File: src/rtl/pagerank_pkg.sv
// Shared types, default sizes and slicing helpers for the PageRank iteration
// controller and its delta unit.
package pagerank_pkg;

    localparam int unsigned DEF_N      = 4;
    localparam int unsigned DEF_WIDTH  = 16;
    localparam int unsigned DEF_ITER_W = 8;

    typedef enum logic [2:0] {
        ST_IDLE  = 3'd0,
        ST_INIT  = 3'd1,
        ST_STEP  = 3'd2,
        ST_CHECK = 3'd3,
        ST_DONE  = 3'd4
    } state_e;

    // Uniform starting value: one share of the unit fraction per node.
    function automatic logic [31:0] init_val(input int unsigned n, input int unsigned width);
        return (32'd1 << width) / n;
    endfunction

    function automatic int unsigned word_lsb(input int unsigned idx, input int unsigned width);
        return idx * width;
    endfunction

    // Bit position of edge src->dst in a row-major adjacency vector.
    function automatic int unsigned adj_bit(input int unsigned dst, input int unsigned src,
                                            input int unsigned n);
        return dst * n + src;
    endfunction

endpackage

File: src/rtl/pagerank_delta_unit.sv
// Absolute difference of two node values folded into a running maximum.
// next_max is the maximum including the current sample; it becomes run_max on the edge.
module pagerank_delta_unit #(
    parameter int unsigned WIDTH = 16
) (
    input  logic             clk,
    input  logic             reset,
    input  logic             clear,
    input  logic             enable,
    input  logic [WIDTH-1:0] cur_val,
    input  logic [WIDTH-1:0] prev_val,
    output logic [WIDTH-1:0] next_max
);

    logic [WIDTH-1:0] run_max_r;
    logic [WIDTH-1:0] delta_s;
    logic [WIDTH-1:0] next_max_s;

    // Unsigned absolute difference.
    always_comb begin
        delta_s = '0;
        if (cur_val >= prev_val) begin
            delta_s = cur_val - prev_val;
        end else begin
            delta_s = prev_val - cur_val;
        end
    end

    // Running-max update selection.
    always_comb begin
        next_max_s = run_max_r;
        if (clear) begin
            next_max_s = '0;
        end else if (enable && (delta_s > run_max_r)) begin
            next_max_s = delta_s;
        end else begin
            next_max_s = run_max_r;
        end
    end

    // Running-max register.
    always_ff @(posedge clk or posedge reset) begin
        if (reset) begin
            run_max_r <= '0;
        end else begin
            run_max_r <= next_max_s;
        end
    end

    assign next_max = next_max_s;

endmodule

File: src/rtl/pagerank_iter_ctrl.sv
// Iteration controller: initialises the engine, steps it, and serially scans
// node values against the previous snapshot until convergence or iteration limit.
module pagerank_iter_ctrl
    import pagerank_pkg::*;
#(
    parameter int unsigned      N        = DEF_N,
    parameter int unsigned      WIDTH    = DEF_WIDTH,
    parameter int unsigned      ITER_W   = DEF_ITER_W,
    parameter logic [WIDTH-1:0] INIT_VAL = WIDTH'(init_val(N, WIDTH))
) (
    input  logic                 clk,
    input  logic                 reset,
    input  logic                 start,
    input  logic [N*N-1:0]       cfg_adjacency,
    input  logic [N*WIDTH-1:0]   cfg_weights,
    input  logic [WIDTH-1:0]     tol,
    input  logic [ITER_W-1:0]    max_iter,
    input  logic [N*WIDTH-1:0]   eng_vals,
    output logic [N*N-1:0]       eng_adjacency,
    output logic [N*WIDTH-1:0]   eng_weights,
    output logic                 eng_init,
    output logic                 eng_step,
    output logic                 busy,
    output logic                 done,
    output logic                 converged,
    output logic [ITER_W-1:0]    iter_count,
    output logic [WIDTH-1:0]     max_delta
);

    localparam int unsigned       IDX_W    = (N > 1) ? $clog2(N) : 1;
    localparam logic [IDX_W-1:0]  LAST_IDX = IDX_W'(N - 1);
    localparam logic [ITER_W-1:0] ITER_MAX = {ITER_W{1'b1}};

    state_e             state_r;
    state_e             state_next_s;
    logic [IDX_W-1:0]   idx_r;
    logic [WIDTH-1:0]   snap_r [N];
    logic [WIDTH-1:0]   eng_val_a_s [N];
    logic [N*N-1:0]     adj_r;
    logic [N*WIDTH-1:0] wts_r;
    logic [ITER_W-1:0]  iter_count_r;
    logic               converged_r;
    logic [WIDTH-1:0]   max_delta_r;
    logic               eng_init_r;
    logic               eng_step_r;
    logic               busy_r;
    logic               done_r;
    logic               init_next_s;
    logic               step_next_s;
    logic               busy_next_s;
    logic               done_next_s;
    logic               start_acc_s;
    logic               last_check_s;
    logic               within_tol_s;
    logic               limit_hit_s;
    logic [WIDTH-1:0]   cur_val_s;
    logic [WIDTH-1:0]   prev_val_s;
    logic [WIDTH-1:0]   max_next_s;

    // Unpack engine values into per-node words.
    always_comb begin
        for (int unsigned r = 0; r < N; r++) begin
            eng_val_a_s[r] = eng_vals[word_lsb(r, WIDTH) +: WIDTH];
        end
    end

    assign start_acc_s  = (state_r == ST_IDLE) && start;
    assign last_check_s = (state_r == ST_CHECK) && (idx_r == LAST_IDX);
    assign cur_val_s    = eng_val_a_s[idx_r];
    assign prev_val_s   = snap_r[idx_r];
    assign within_tol_s = (max_next_s <= tol);
    assign limit_hit_s  = (max_iter != {ITER_W{1'b0}}) && (iter_count_r == max_iter);

    pagerank_delta_unit #(
        .WIDTH (WIDTH)
    ) u_delta (
        .clk      (clk),
        .reset    (reset),
        .clear    (start_acc_s || (state_r == ST_STEP)),
        .enable   (state_r == ST_CHECK),
        .cur_val  (cur_val_s),
        .prev_val (prev_val_s),
        .next_max (max_next_s)
    );

    // State register.
    always_ff @(posedge clk or posedge reset) begin
        if (reset) begin
            state_r <= ST_IDLE;
        end else begin
            state_r <= state_next_s;
        end
    end

    // Next-state logic.
    always_comb begin
        state_next_s = state_r;
        case (state_r)
            ST_IDLE: begin
                if (start) begin
                    state_next_s = ST_INIT;
                end else begin
                    state_next_s = ST_IDLE;
                end
            end
            ST_INIT: state_next_s = ST_STEP;
            ST_STEP: state_next_s = ST_CHECK;
            ST_CHECK: begin
                if (!last_check_s) begin
                    state_next_s = ST_CHECK;
                end else if (within_tol_s || limit_hit_s) begin
                    state_next_s = ST_DONE;
                end else begin
                    state_next_s = ST_STEP;
                end
            end
            ST_DONE: state_next_s = ST_IDLE;
            default: state_next_s = ST_IDLE;
        endcase
    end

    // Control outputs decoded from the upcoming state so they register in phase with it.
    always_comb begin
        init_next_s = 1'b0;
        step_next_s = 1'b0;
        busy_next_s = 1'b0;
        done_next_s = 1'b0;
        case (state_next_s)
            ST_IDLE:  busy_next_s = 1'b0;
            ST_INIT: begin
                init_next_s = 1'b1;
                busy_next_s = 1'b1;
            end
            ST_STEP: begin
                step_next_s = 1'b1;
                busy_next_s = 1'b1;
            end
            ST_CHECK: busy_next_s = 1'b1;
            ST_DONE: begin
                done_next_s = 1'b1;
                busy_next_s = 1'b1;
            end
            default: busy_next_s = 1'b0;
        endcase
    end

    // Control output registers.
    always_ff @(posedge clk or posedge reset) begin
        if (reset) begin
            eng_init_r <= 1'b0;
            eng_step_r <= 1'b0;
            busy_r     <= 1'b0;
            done_r     <= 1'b0;
        end else begin
            eng_init_r <= init_next_s;
            eng_step_r <= step_next_s;
            busy_r     <= busy_next_s;
            done_r     <= done_next_s;
        end
    end

    // Configuration latched only on an accepted start.
    always_ff @(posedge clk or posedge reset) begin
        if (reset) begin
            adj_r <= '0;
            wts_r <= '0;
        end else if (start_acc_s) begin
            adj_r <= cfg_adjacency;
            wts_r <= cfg_weights;
        end
    end

    // Iteration counter, scan index, snapshots and run results.
    always_ff @(posedge clk or posedge reset) begin
        if (reset) begin
            idx_r        <= '0;
            iter_count_r <= '0;
            converged_r  <= 1'b0;
            max_delta_r  <= '0;
            for (int unsigned r = 0; r < N; r++) begin
                snap_r[r] <= '0;
            end
        end else begin
            case (state_r)
                ST_IDLE: begin
                    if (start) begin
                        iter_count_r <= '0;
                        converged_r  <= 1'b0;
                        max_delta_r  <= '0;
                    end
                end
                ST_INIT: begin
                    for (int unsigned r = 0; r < N; r++) begin
                        snap_r[r] <= INIT_VAL;
                    end
                end
                ST_STEP: begin
                    if (iter_count_r != ITER_MAX) begin
                        iter_count_r <= iter_count_r + {{(ITER_W-1){1'b0}}, 1'b1};
                    end
                    idx_r <= '0;
                end
                ST_CHECK: begin
                    snap_r[idx_r] <= cur_val_s;
                    idx_r         <= idx_r + {{(IDX_W-1){1'b0}}, 1'b1};
                    if (last_check_s) begin
                        max_delta_r <= max_next_s;
                        converged_r <= within_tol_s;
                    end
                end
                default: idx_r <= idx_r;
            endcase
        end
    end

    assign eng_adjacency = adj_r;
    assign eng_weights   = wts_r;
    assign eng_init      = eng_init_r;
    assign eng_step      = eng_step_r;
    assign busy          = busy_r;
    assign done          = done_r;
    assign converged     = converged_r;
    assign iter_count    = iter_count_r;
    assign max_delta     = max_delta_r;

endmodule
File: config.mk
export PLATFORM = ihp-sg13g2
export DESIGN_NAME = pagerank_iter_ctrl
export DESIGN_NICKNAME = d
export VERILOG_FILES = /design/src/rtl/pagerank_pkg.sv /design/src/rtl/pagerank_delta_unit.sv /design/src/rtl/pagerank_iter_ctrl.sv
export SDC_FILE = /design/constraint.sdc
export NUM_CORES = 1
export LEC_CHECK = 0
export BUFFER_PORTS_ARGS = -buffer_cell sg13g2_buf_1
export CORE_UTILIZATION = 49
export CTS_CLUSTER_SIZE = 5
export DETAILED_ROUTE_END_ITERATION = 10
export PLACE_DENSITY = 0.79
export SETUP_SLACK_MARGIN = 0.4
export SLEW_MARGIN = 5
export SYNTH_ARGS = -nofsm -noshare
export SYNTH_HDL_FRONTEND = slang
export SYNTH_SLANG_ARGS = --single-unit
File: constraint.sdc
create_clock -name clk -period 7.4 [get_ports clk]
set_input_delay 1.11 -clock clk [delete_from_list [all_inputs] [get_ports clk]]
set_output_delay 1.11 -clock clk [all_outputs]
set_load 0.03 [all_outputs]
==> flow_summary.ini, run 1 <==
[grt]
grt_pass1_wl_mm = 77.9
track_usage_pct = 10.9
grt_max_degree = 17
grt_pass1_vias = 11102
grt_antenna_before_repair = 0
grt.overflow.total = 0

[sta]
tns_ns = 0
maxSlewViolCount = 0
setup_viol_count_final = 0
fmax_ghz = 0.175
fin_crit_ns = 5.70
rsz0062_at_grt = no
setup_ws_ns = 1.70
fin_crit_sh_pct = 77.0
maxSlewHeadroom_pct = 81.9
fin_skew_ns = 0.00911
whs_ns = 0.288
hold_viol_final = 0
drv_fanout = 1
tightest_slew_ns = 0.454

[hold_path]
min_path_type = flip-flop to flip-flop

[synth]
synth-main-ff-cell = dfrbpq_1
synth.most_common_cell = dfrbpq_1
synth_seq_area_share_pct = 43.8
synth_top_area_share_pct = 43.8
postSynthCellCount = 1267
synth_common_cells = dfrbpq_1, inv_1, mux2_1
syn_avg_cell_area_sq_um = 17.0
synth.distinct_cells = 36
syn_nets = 1438
yosys_warnings = 1
synth_area_sq_um = 21600
synth_area_leaders = dfrbpq_1, mux2_1, mux4_1
synth_seq_cells = 193
yosys.area.top_type = dfrbpq_1

[setup_path]
critical-path-slowest-cell = a221oi_1
crit_path_start_kind = flip-flop
max_stage_delay_ns = 0.30
worstPathArrival_ns = 5.93
cp_common_cell = buf_1
crit_required_ns = 7.64
end_kind = flip-flop
r2r_setup_slack_ns = 1.70
cp_max_fo = 8
path_class = flip-flop to flip-flop

[clock_tree]
cts_setup_buffers = 0
htreeDepth = 5
clkSinkCount = 193
clk_pin_slew_worst_paths_ns = 0.03
cts_max_path_buffers = 3
cts_tree = done
ctsResizeCount = 0
cts_buffers = 49
clk_latency_ns = 0.37
cts_root_buffer = buf_8
cts_hold_buf = 0

[cells_and_area]
syn2layout_area_growth_pct = 14.5
n_antenna_cell = 0
drive_gt1_share_pct = 3.61
nNetsFinal = 1779
design_area_sq_um = 24700
nFillCells = 2288

[floorplan]
die_h_microns = 245
tap_cells = 0
pin_count = 280
coreArea_sq_um = 43500
dieArea_sq_um = 60000
start_util_pct = 49.6
rows = 55
die-width_microns = 245

[status]
violations = fanout limit
status = finished with violations

[drt]
ant_nets = 0
wirelength_mm = 50.5
viasPerCell = 6.78
wl_per_cell_microns = 31.4
via_count = 10898
drt_iter0_drc = 854
post-route-drc-count = 0
dr.pass1.iters = 5

[placement]
hpwl_mm = 40.4
place.gp.congestion = 0.634
pre_cts_ws_ns = 1.67
numPortBuffers = 279
placed_cell_area_sq_um = 23200

[run]
cap_violations = 0
==> flip-flops by register name (all words and copies together), names as in the netlist <==
register / flops
eng_adjacency: 16
eng_weights: 64
busy: 1
max_delta: 16
state_r: 2
eng_init: 1
eng_step: 1
u_delta.run_max_r: 16
iter_count: 8
converged: 1
done: 1
snap_r: 64
idx_r: 2
==> area by class of cell <==
class	count	area, sq um	share of cell area, %
multi-input cells	854	10300	41.6
flip-flops and latches	193	9450	38.2
repair buffers	387	2810	11.4
clock buffers	49	1500	6.08
inverters	123	670	2.71
clock inverters	1	5.44	0.0220
==> metrics by stage <==
| stage | util [%] | std cells |
|---|---|---|
| after floorplan | - | 1267 |
| after global placement | 53.4 | 1557 |
| after detailed placement | 53.4 | 1557 |
| after CTS | 56.9 | 1607 |
| after global routing | 56.9 | 1607 |
| final | 56.9 | 1607 |
==> critical path: cells and delay by family, from the launching register on <==
kind | cells | cell delay (ns)
AOI/OAI and AO/OA | 10 | 1.74
and+or+nand+nor | 6 | 0.84
buffers and inverters | 9 | 2.02
muxes | 2 | 0.46
xor gates and xnor gates | 1 | 0.26
DFF | 1 | 0.24
==> routing by layer <==
metal,routed length (microns),up-vias,GRT usage [%],part of all wire (%)
Metal3,22500,391,17.0,45
Metal1,-,5353,-,-
Metal4,2140,11,0.0936,4.2
Metal5,232,-,0.126,0.46
Metal2,25600,5143,27.6,51
==> cell families after synthesis <==
family	after synthesis	synth area share, %
xor gates and xnor gates	41	2.76
DFF	193	43.8
AOI/OAI and AO/OA	280	13.8
muxes	133	14.2
buffers and inverters	220	8.56
and+or+nand+nor	400	16.9
==> placed cells by master, fill, tap and decap left out, types with 2 or more instances in the layout <==
master and instances:
inv_1 124, dfrbpq_1 193, nor2_1 63, nor4_2 4
buf_8 33, a21o_1 31, nand3_1 46, a21oi_1 56
and2_1 18, nor3_1 23, and3_1 14, mux2_1 100
buf_16 16, nand4_1 13, nand2_2 2, xor2_1 14
nand2_1 90, or2_1 12, or3_1 6, nor2b_1 30
nand2b_1 37, nand3b_1 10, and4_1 6, buf_1 387
mux4_1 33, or4_1 6, a22oi_1 84, o21ai_1 76
xnor2_1 27, nor4_1 18, a221oi_1 32
==> worst paths after layout <==
kind,cells past startpoint,start,endpoint
max,28,idx_r[0],eng_step
min,2,converged,converged
max reg2reg,28,idx_r[0],eng_step
min reg2reg,2,converged,converged
max in group asynchronous,7,reset,u_delta.run_max_r[15]
min in group asynchronous,2,reset,snap_r[53]
Power of run 1 is not shown: default switching activity piles up to over one toggle a cycle in this logic, so the estimate is an artifact.
==> inputs of run 2 (changes only) <==
--- a/config.mk
+++ b/config.mk
@@ -5,11 +5,12 @@
 export SDC_FILE = /design/constraint.sdc
 export NUM_CORES = 1
 export LEC_CHECK = 0
+export ABC_AREA = 1
 export BUFFER_PORTS_ARGS = -buffer_cell sg13g2_buf_1
 export CORE_UTILIZATION = 49
 export CTS_CLUSTER_SIZE = 5
 export DETAILED_ROUTE_END_ITERATION = 10
-export PLACE_DENSITY = 0.79
+export PLACE_DENSITY = 0.83
 export SETUP_SLACK_MARGIN = 0.4
 export SLEW_MARGIN = 5
 export SYNTH_ARGS = -nofsm -noshare
==> constraint.sdc (replaced) <==
create_clock -name clk -period 5 [get_ports clk]
set_input_delay 0.75 -clock clk [delete_from_list [all_inputs] [get_ports clk]]
set_output_delay 0.75 -clock clk [all_outputs]
set_load 0.03 [all_outputs]
==> flow_summary.ini, run 2 <==
[status]
status = finished with violations
violations = fanout limit

[drt]
wirelength_mm = 47.3
drt-metal2-wl_mm = 22.0
dr.pass1.iters = 4
metal3_length_mm = 23.4
drt_iter0_drc = 542
wl_per_cell_microns = 26.4
post-route-drc-count = 0
route.metal4.wl_mm = 1.90
via_count = 10526
viasPerCell = 5.86
ant_nets = 0

[clock_tree]
htreeDepth = 5
cts_max_path_buffers = 3
cts_tree = done
cts_root_buffer = buf_8
clk_latency_ns = 0.38
cts_hold_buf = 0
cts_buffers = 49
clk_pin_slew_worst_paths_ns = 0.03
clkSinkCount = 193

[synth]
synth_seq_cells = 193
postSynthCellCount = 1354
synth-main-ff-cell = dfrbpq_1
synth_top_area_share_pct = 47.3
syn_nets = 1525
synth_area_leaders = dfrbpq_1, nand2_1, mux2_1
synth.distinct_cells = 35
yosys.area.top_type = dfrbpq_1
yosys_warnings = 1
synth_area_sq_um = 20000
syn_avg_cell_area_sq_um = 14.8
synth_common_cells = nand2_1, dfrbpq_1, inv_1
synth_seq_area_share_pct = 47.3
synth.most_common_cell = nand2_1

[grt]
grtUsagemetal3_pct = 18.9
grt_pass1_wl_mm = 70.6
busiest_layer = Metal2
grt_antenna_before_repair = 0
grtUsagemetal4_pct = 0.116
grt.overflow.total = 0
grt_pass1_vias = 10434
track_usage_pct = 10.7
grt.metal2_usage_pct = 24.3
grt_max_degree = 17

[cells_and_area]
mostFrequentLayoutCell = buf_1
fin_util_pct = 60.3
nNetsFinal = 1968
layout_common_cells = buf_1, nand2_1, dfrbpq_1
drive_gt1_share_pct = 10.5
n_antenna_cell = 0
syn2layout_area_growth_pct = 22.0

[setup_path]
crit_required_ns = 5.23
cp_max_fo = 8
cp_top_family = simple AND/OR/NAND/NOR gates
crit_path_start_kind = flip-flop
cp_num_buf_inv = 10
path_class = flip-flop to flip-flop
end_kind = flip-flop
max_stage_delay_ns = 0.22
critical-path-slowest-cell = dfrbpq_2
cp_common_cell = nand2_2
worstPathArrival_ns = 4.51

[sta]
fin_skew_ns = 0.0181
rsz0062_at_grt = no
tns_ns = 0
fmax_ghz = 0.234
maxSlewViolCount = 0
fin_crit_sh_pct = 85.5
setup_viol_count_final = 0
tightest_slew_ns = 0.481
drv_fanout = 1
hold_viol_final = 0
maxSlewHeadroom_pct = 80.8
fin_crit_ns = 4.28

[hold_path]
min_path_type = flip-flop to flip-flop

[floorplan]
rows = 53
die_h_microns = 237
die-width_microns = 237
tap_cells = 0
pin_count = 280
dieArea_sq_um = 56100
start_util_pct = 49.5
coreArea_sq_um = 40400

[placement]
hpwl_mm = 37.7
place.gp.congestion = 0.654
numPortBuffers = 279

[run]
cap_violations = 0
==> run 2: changes by cell type in the layout (fill, tap and decap cells not counted), sizes merged, moves of 20 or more <==
cell    previous run  this run
a21o              31         0
a221oi            32         6
a22oi             84        31
buf              436       487
inv              124       182
mux2             100        80
mux4              33         0
nand2             92       357
nand3             46        66
nor2              64       125
nor4              22         2
o21ai             76       129
==> run 2: kinds of logic after synthesis <==
logic type             after synthesis  synth area share [%]
flip-flops                         193                  47.3
AO/OA/AOI/OAI                      211                  10.1
AND/OR/NAND/NOR                    628                  25.5
XOR/XNOR                            15                  1.09
buffers and inverters              227                  8.69
multiplexers                        80                  7.27
==> run 2: final cells by class <==
type                       count  area (sq um)
sequential                   193          9460
timing repair buffer         438          3430
clock buffer                  49          1500
fill                        2101         16000
inverter                     181          1050
multi-input combinational    934          8930
clock inverter                 1          5.44
==> run 2: final timing paths <==
| path | start | endpoint | slack (ns) | cells past startpoint |
|---|---|---|---|---|
| worst max-delay path | idx_r[0] | eng_step | 0.72 | 47 |
| worst min-delay path | max_delta[9] | max_delta[9] | 0.29 | 2 |
| worst max register to register | idx_r[0] | eng_step | 0.72 | 47 |
| worst min register to register | max_delta[9] | max_delta[9] | 0.29 | 2 |
| max in group asynchronous | reset | u_delta.run_max_r[2] | 3.32 | 6 |
| min in group asynchronous | reset | eng_weights[62] | 0.89 | 3 |
==> run 2: repair_timing <==
item | 4_1_cts | 5_1_grt
endpoints found under the hold margin | 0 | 0
resized for setup | 7 | 63
endpoints found under the setup margin | 3 | 5
setup buffers | 2 | 65
pin swaps | 2 | 31
==> run 2: per-stage QoR <==
step           hold slack, ns  cell area, sq um  worst slack (ns)  instances
2_1_floorplan           0.268             20000             0.768       1354
3_3_place_gp            0.276             22000             0.426       1679
3_5_place_dp            0.281             22000             0.175       1679
4_1_cts                 0.289             23600             0.417       1731
5_1_grt                 0.308             24400             0.340       1796
6_report                0.286             24400             0.724       1796
==> run 2: metal layers <==
metal / vias to the layer above / share of wire [%]
Metal5: - / 0.091
Metal4: 6 / 4.0
Metal3: 349 / 49
Metal2: 4778 / 47
Metal1: 5393 / -
==> run 2: tightest hold or removal path, stage by stage, from the launching register on <==
cell and delay (ns):
dfrbpq_1 0.17, nand2_1 0.04, o21ai_1 0.04
Power of run 2 is left out for the same reason.
==> inputs of run 3 (changes only) <==
--- a/config.mk
+++ b/config.mk
@@ -7,10 +7,10 @@
 export LEC_CHECK = 0
 export ABC_AREA = 1
 export BUFFER_PORTS_ARGS = -buffer_cell sg13g2_buf_1
-export CORE_UTILIZATION = 49
+export CORE_UTILIZATION = 40
 export CTS_CLUSTER_SIZE = 5
 export DETAILED_ROUTE_END_ITERATION = 10
-export PLACE_DENSITY = 0.83
+export PLACE_DENSITY = 0.71
 export SETUP_SLACK_MARGIN = 0.4
 export SLEW_MARGIN = 5
 export SYNTH_ARGS = -nofsm -noshare
==> flow_summary.ini, run 3 (synthesis gave the netlist of run 2 again) <==
[setup_path]
crit_required_ns = 5.24
cp_max_fo = 7
max_stage_delay_ns = 0.24
path_class = flip-flop to flip-flop
crit_path_start_kind = flip-flop
end_kind = flip-flop
worstPathArrival_ns = 4.54
cp_common_cell = nand2_2
critical-path-slowest-cell = dfrbpq_2

[drt]
dr.pass1.iters = 5
viasPerCell = 5.75
wirelength_mm = 48.0
via_count = 10455
wl_per_cell_microns = 26.4
post-route-drc-count = 0
ant_nets = 0
drt_iter0_drc = 561

[floorplan]
coreArea_sq_um = 48800
tap_cells = 0
pin_count = 280
die_h_microns = 258
start_util_pct = 40.9
dieArea_sq_um = 66800
rows = 58
die-width_microns = 258

[sta]
tightest_slew_ns = 0.505
setup_viol_count_final = 0
maxSlewHeadroom_pct = 79.8
fin_skew_ns = 0.00743
hold_viol_final = 0
maxSlewViolCount = 0
drv_fanout = 1
rsz0062_at_grt = no
fin_crit_ns = 4.31
fin_crit_sh_pct = 86.2
fmax_ghz = 0.232
tns_ns = 0

[run]
cap_violations = 0

[clock_tree]
cts_buffers = 49
clk_latency_ns = 0.37
clk_pin_slew_worst_paths_ns = 0.03
cts_root_buffer = buf_8
cts_max_path_buffers = 3
cts_tree = done
htreeDepth = 5
clkSinkCount = 193

[placement]
hpwl_mm = 38.0
numPortBuffers = 279
dp.cells = 1678
place.gp.congestion = 0.634

[cells_and_area]
n_antenna_cell = 0
drive_gt1_share_pct = 11.6
final_cells = 1818
layout_common_cells = buf_1, nand2_1, dfrbpq_1
mostFrequentLayoutCell = buf_1
syn2layout_area_growth_pct = 23.4
nNetsFinal = 1990
nFillCells = 2792

[grt]
grt.overflow.total = 0
track_usage_pct = 9.08
grt_pass1_vias = 10647
grt_max_degree = 17
grt_antenna_before_repair = 0
grt_pass1_wl_mm = 70.8

[hold_path]
min_path_type = flip-flop to flip-flop

[status]
status = finished with violations
violations = fanout limit
run 3: through the flow:
step | utilization (%) | hold WS, ns | cell area [sq um] | worst slack (ns)
floorplan | - | 0.268 | 20000 | 0.768
global placement | 45.0 | 0.280 | 22000 | 0.386
detailed placement | 45.0 | 0.280 | 22000 | 0.263
CTS | 48.2 | 0.291 | 23500 | 0.433
global route | 50.5 | 0.303 | 24700 | 0.294
finish | 50.5 | 0.286 | 24700 | 0.692
run 3: cell type report:
| type | count | area (sq um) | share of cell area, % |
|---|---|---|---|
| sequential | 193 | 9460 | 38.4 |
| clock buffer | 49 | 1500 | 6.10 |
| timing repair buffer | 460 | 3650 | 14.8 |
| inverter | 181 | 1060 | 4.28 |
| multi-input combinational | 934 | 8980 | 36.4 |
| clock inverter | 1 | 5.44 | 0.0221 |
run 3: timing repair:
| action | 4_1_cts | 5_1_grt |
|---|---|---|
| gates resized for setup | 8 | 90 |
| hold buffers | 0 | 0 |
| setup endpoints to repair | 5 | 5 |
| pin swaps | 1 | 40 |
| setup buffers | 2 | 88 |
| hold endpoints to repair | 0 | 0 |
run 3: per-layer routing:
metal / vias to the layer above / routed length, microns / GRT usage [%]
Metal5: - / 40 / 0
Metal2: 4773 / 22000 / 19.5
Metal4: 5 / 1610 / 0.187
Metal1: 5419 / - / -
Metal3: 258 / 24300 / 16.8
run 3: worst paths after layout:
| kind | from | end | slack [ns] | cells after the start |
|---|---|---|---|---|
| worst min-delay path | max_delta[0] | max_delta[0] | 0.29 | 2 |
| worst max register to register | idx_r[1] | eng_step | 0.69 | 48 |
| worst min register to register | max_delta[0] | max_delta[0] | 0.29 | 2 |
| min in group asynchronous | reset | eng_weights[46] | 0.81 | 3 |
| worst max-delay path | idx_r[1] | eng_step | 0.69 | 48 |
| max in group asynchronous | reset | snap_r[12] | 3.13 | 7 |
run 3: worst max-delay path, delay by kind of cell (launching register included):
kind | cells | cell delay (ns)
flops | 1 | 0.24
buf+inv | 10 | 0.88
compound gates | 3 | 0.28
simple gates | 35 | 2.79
Power of run 3 is left out for the same reason.
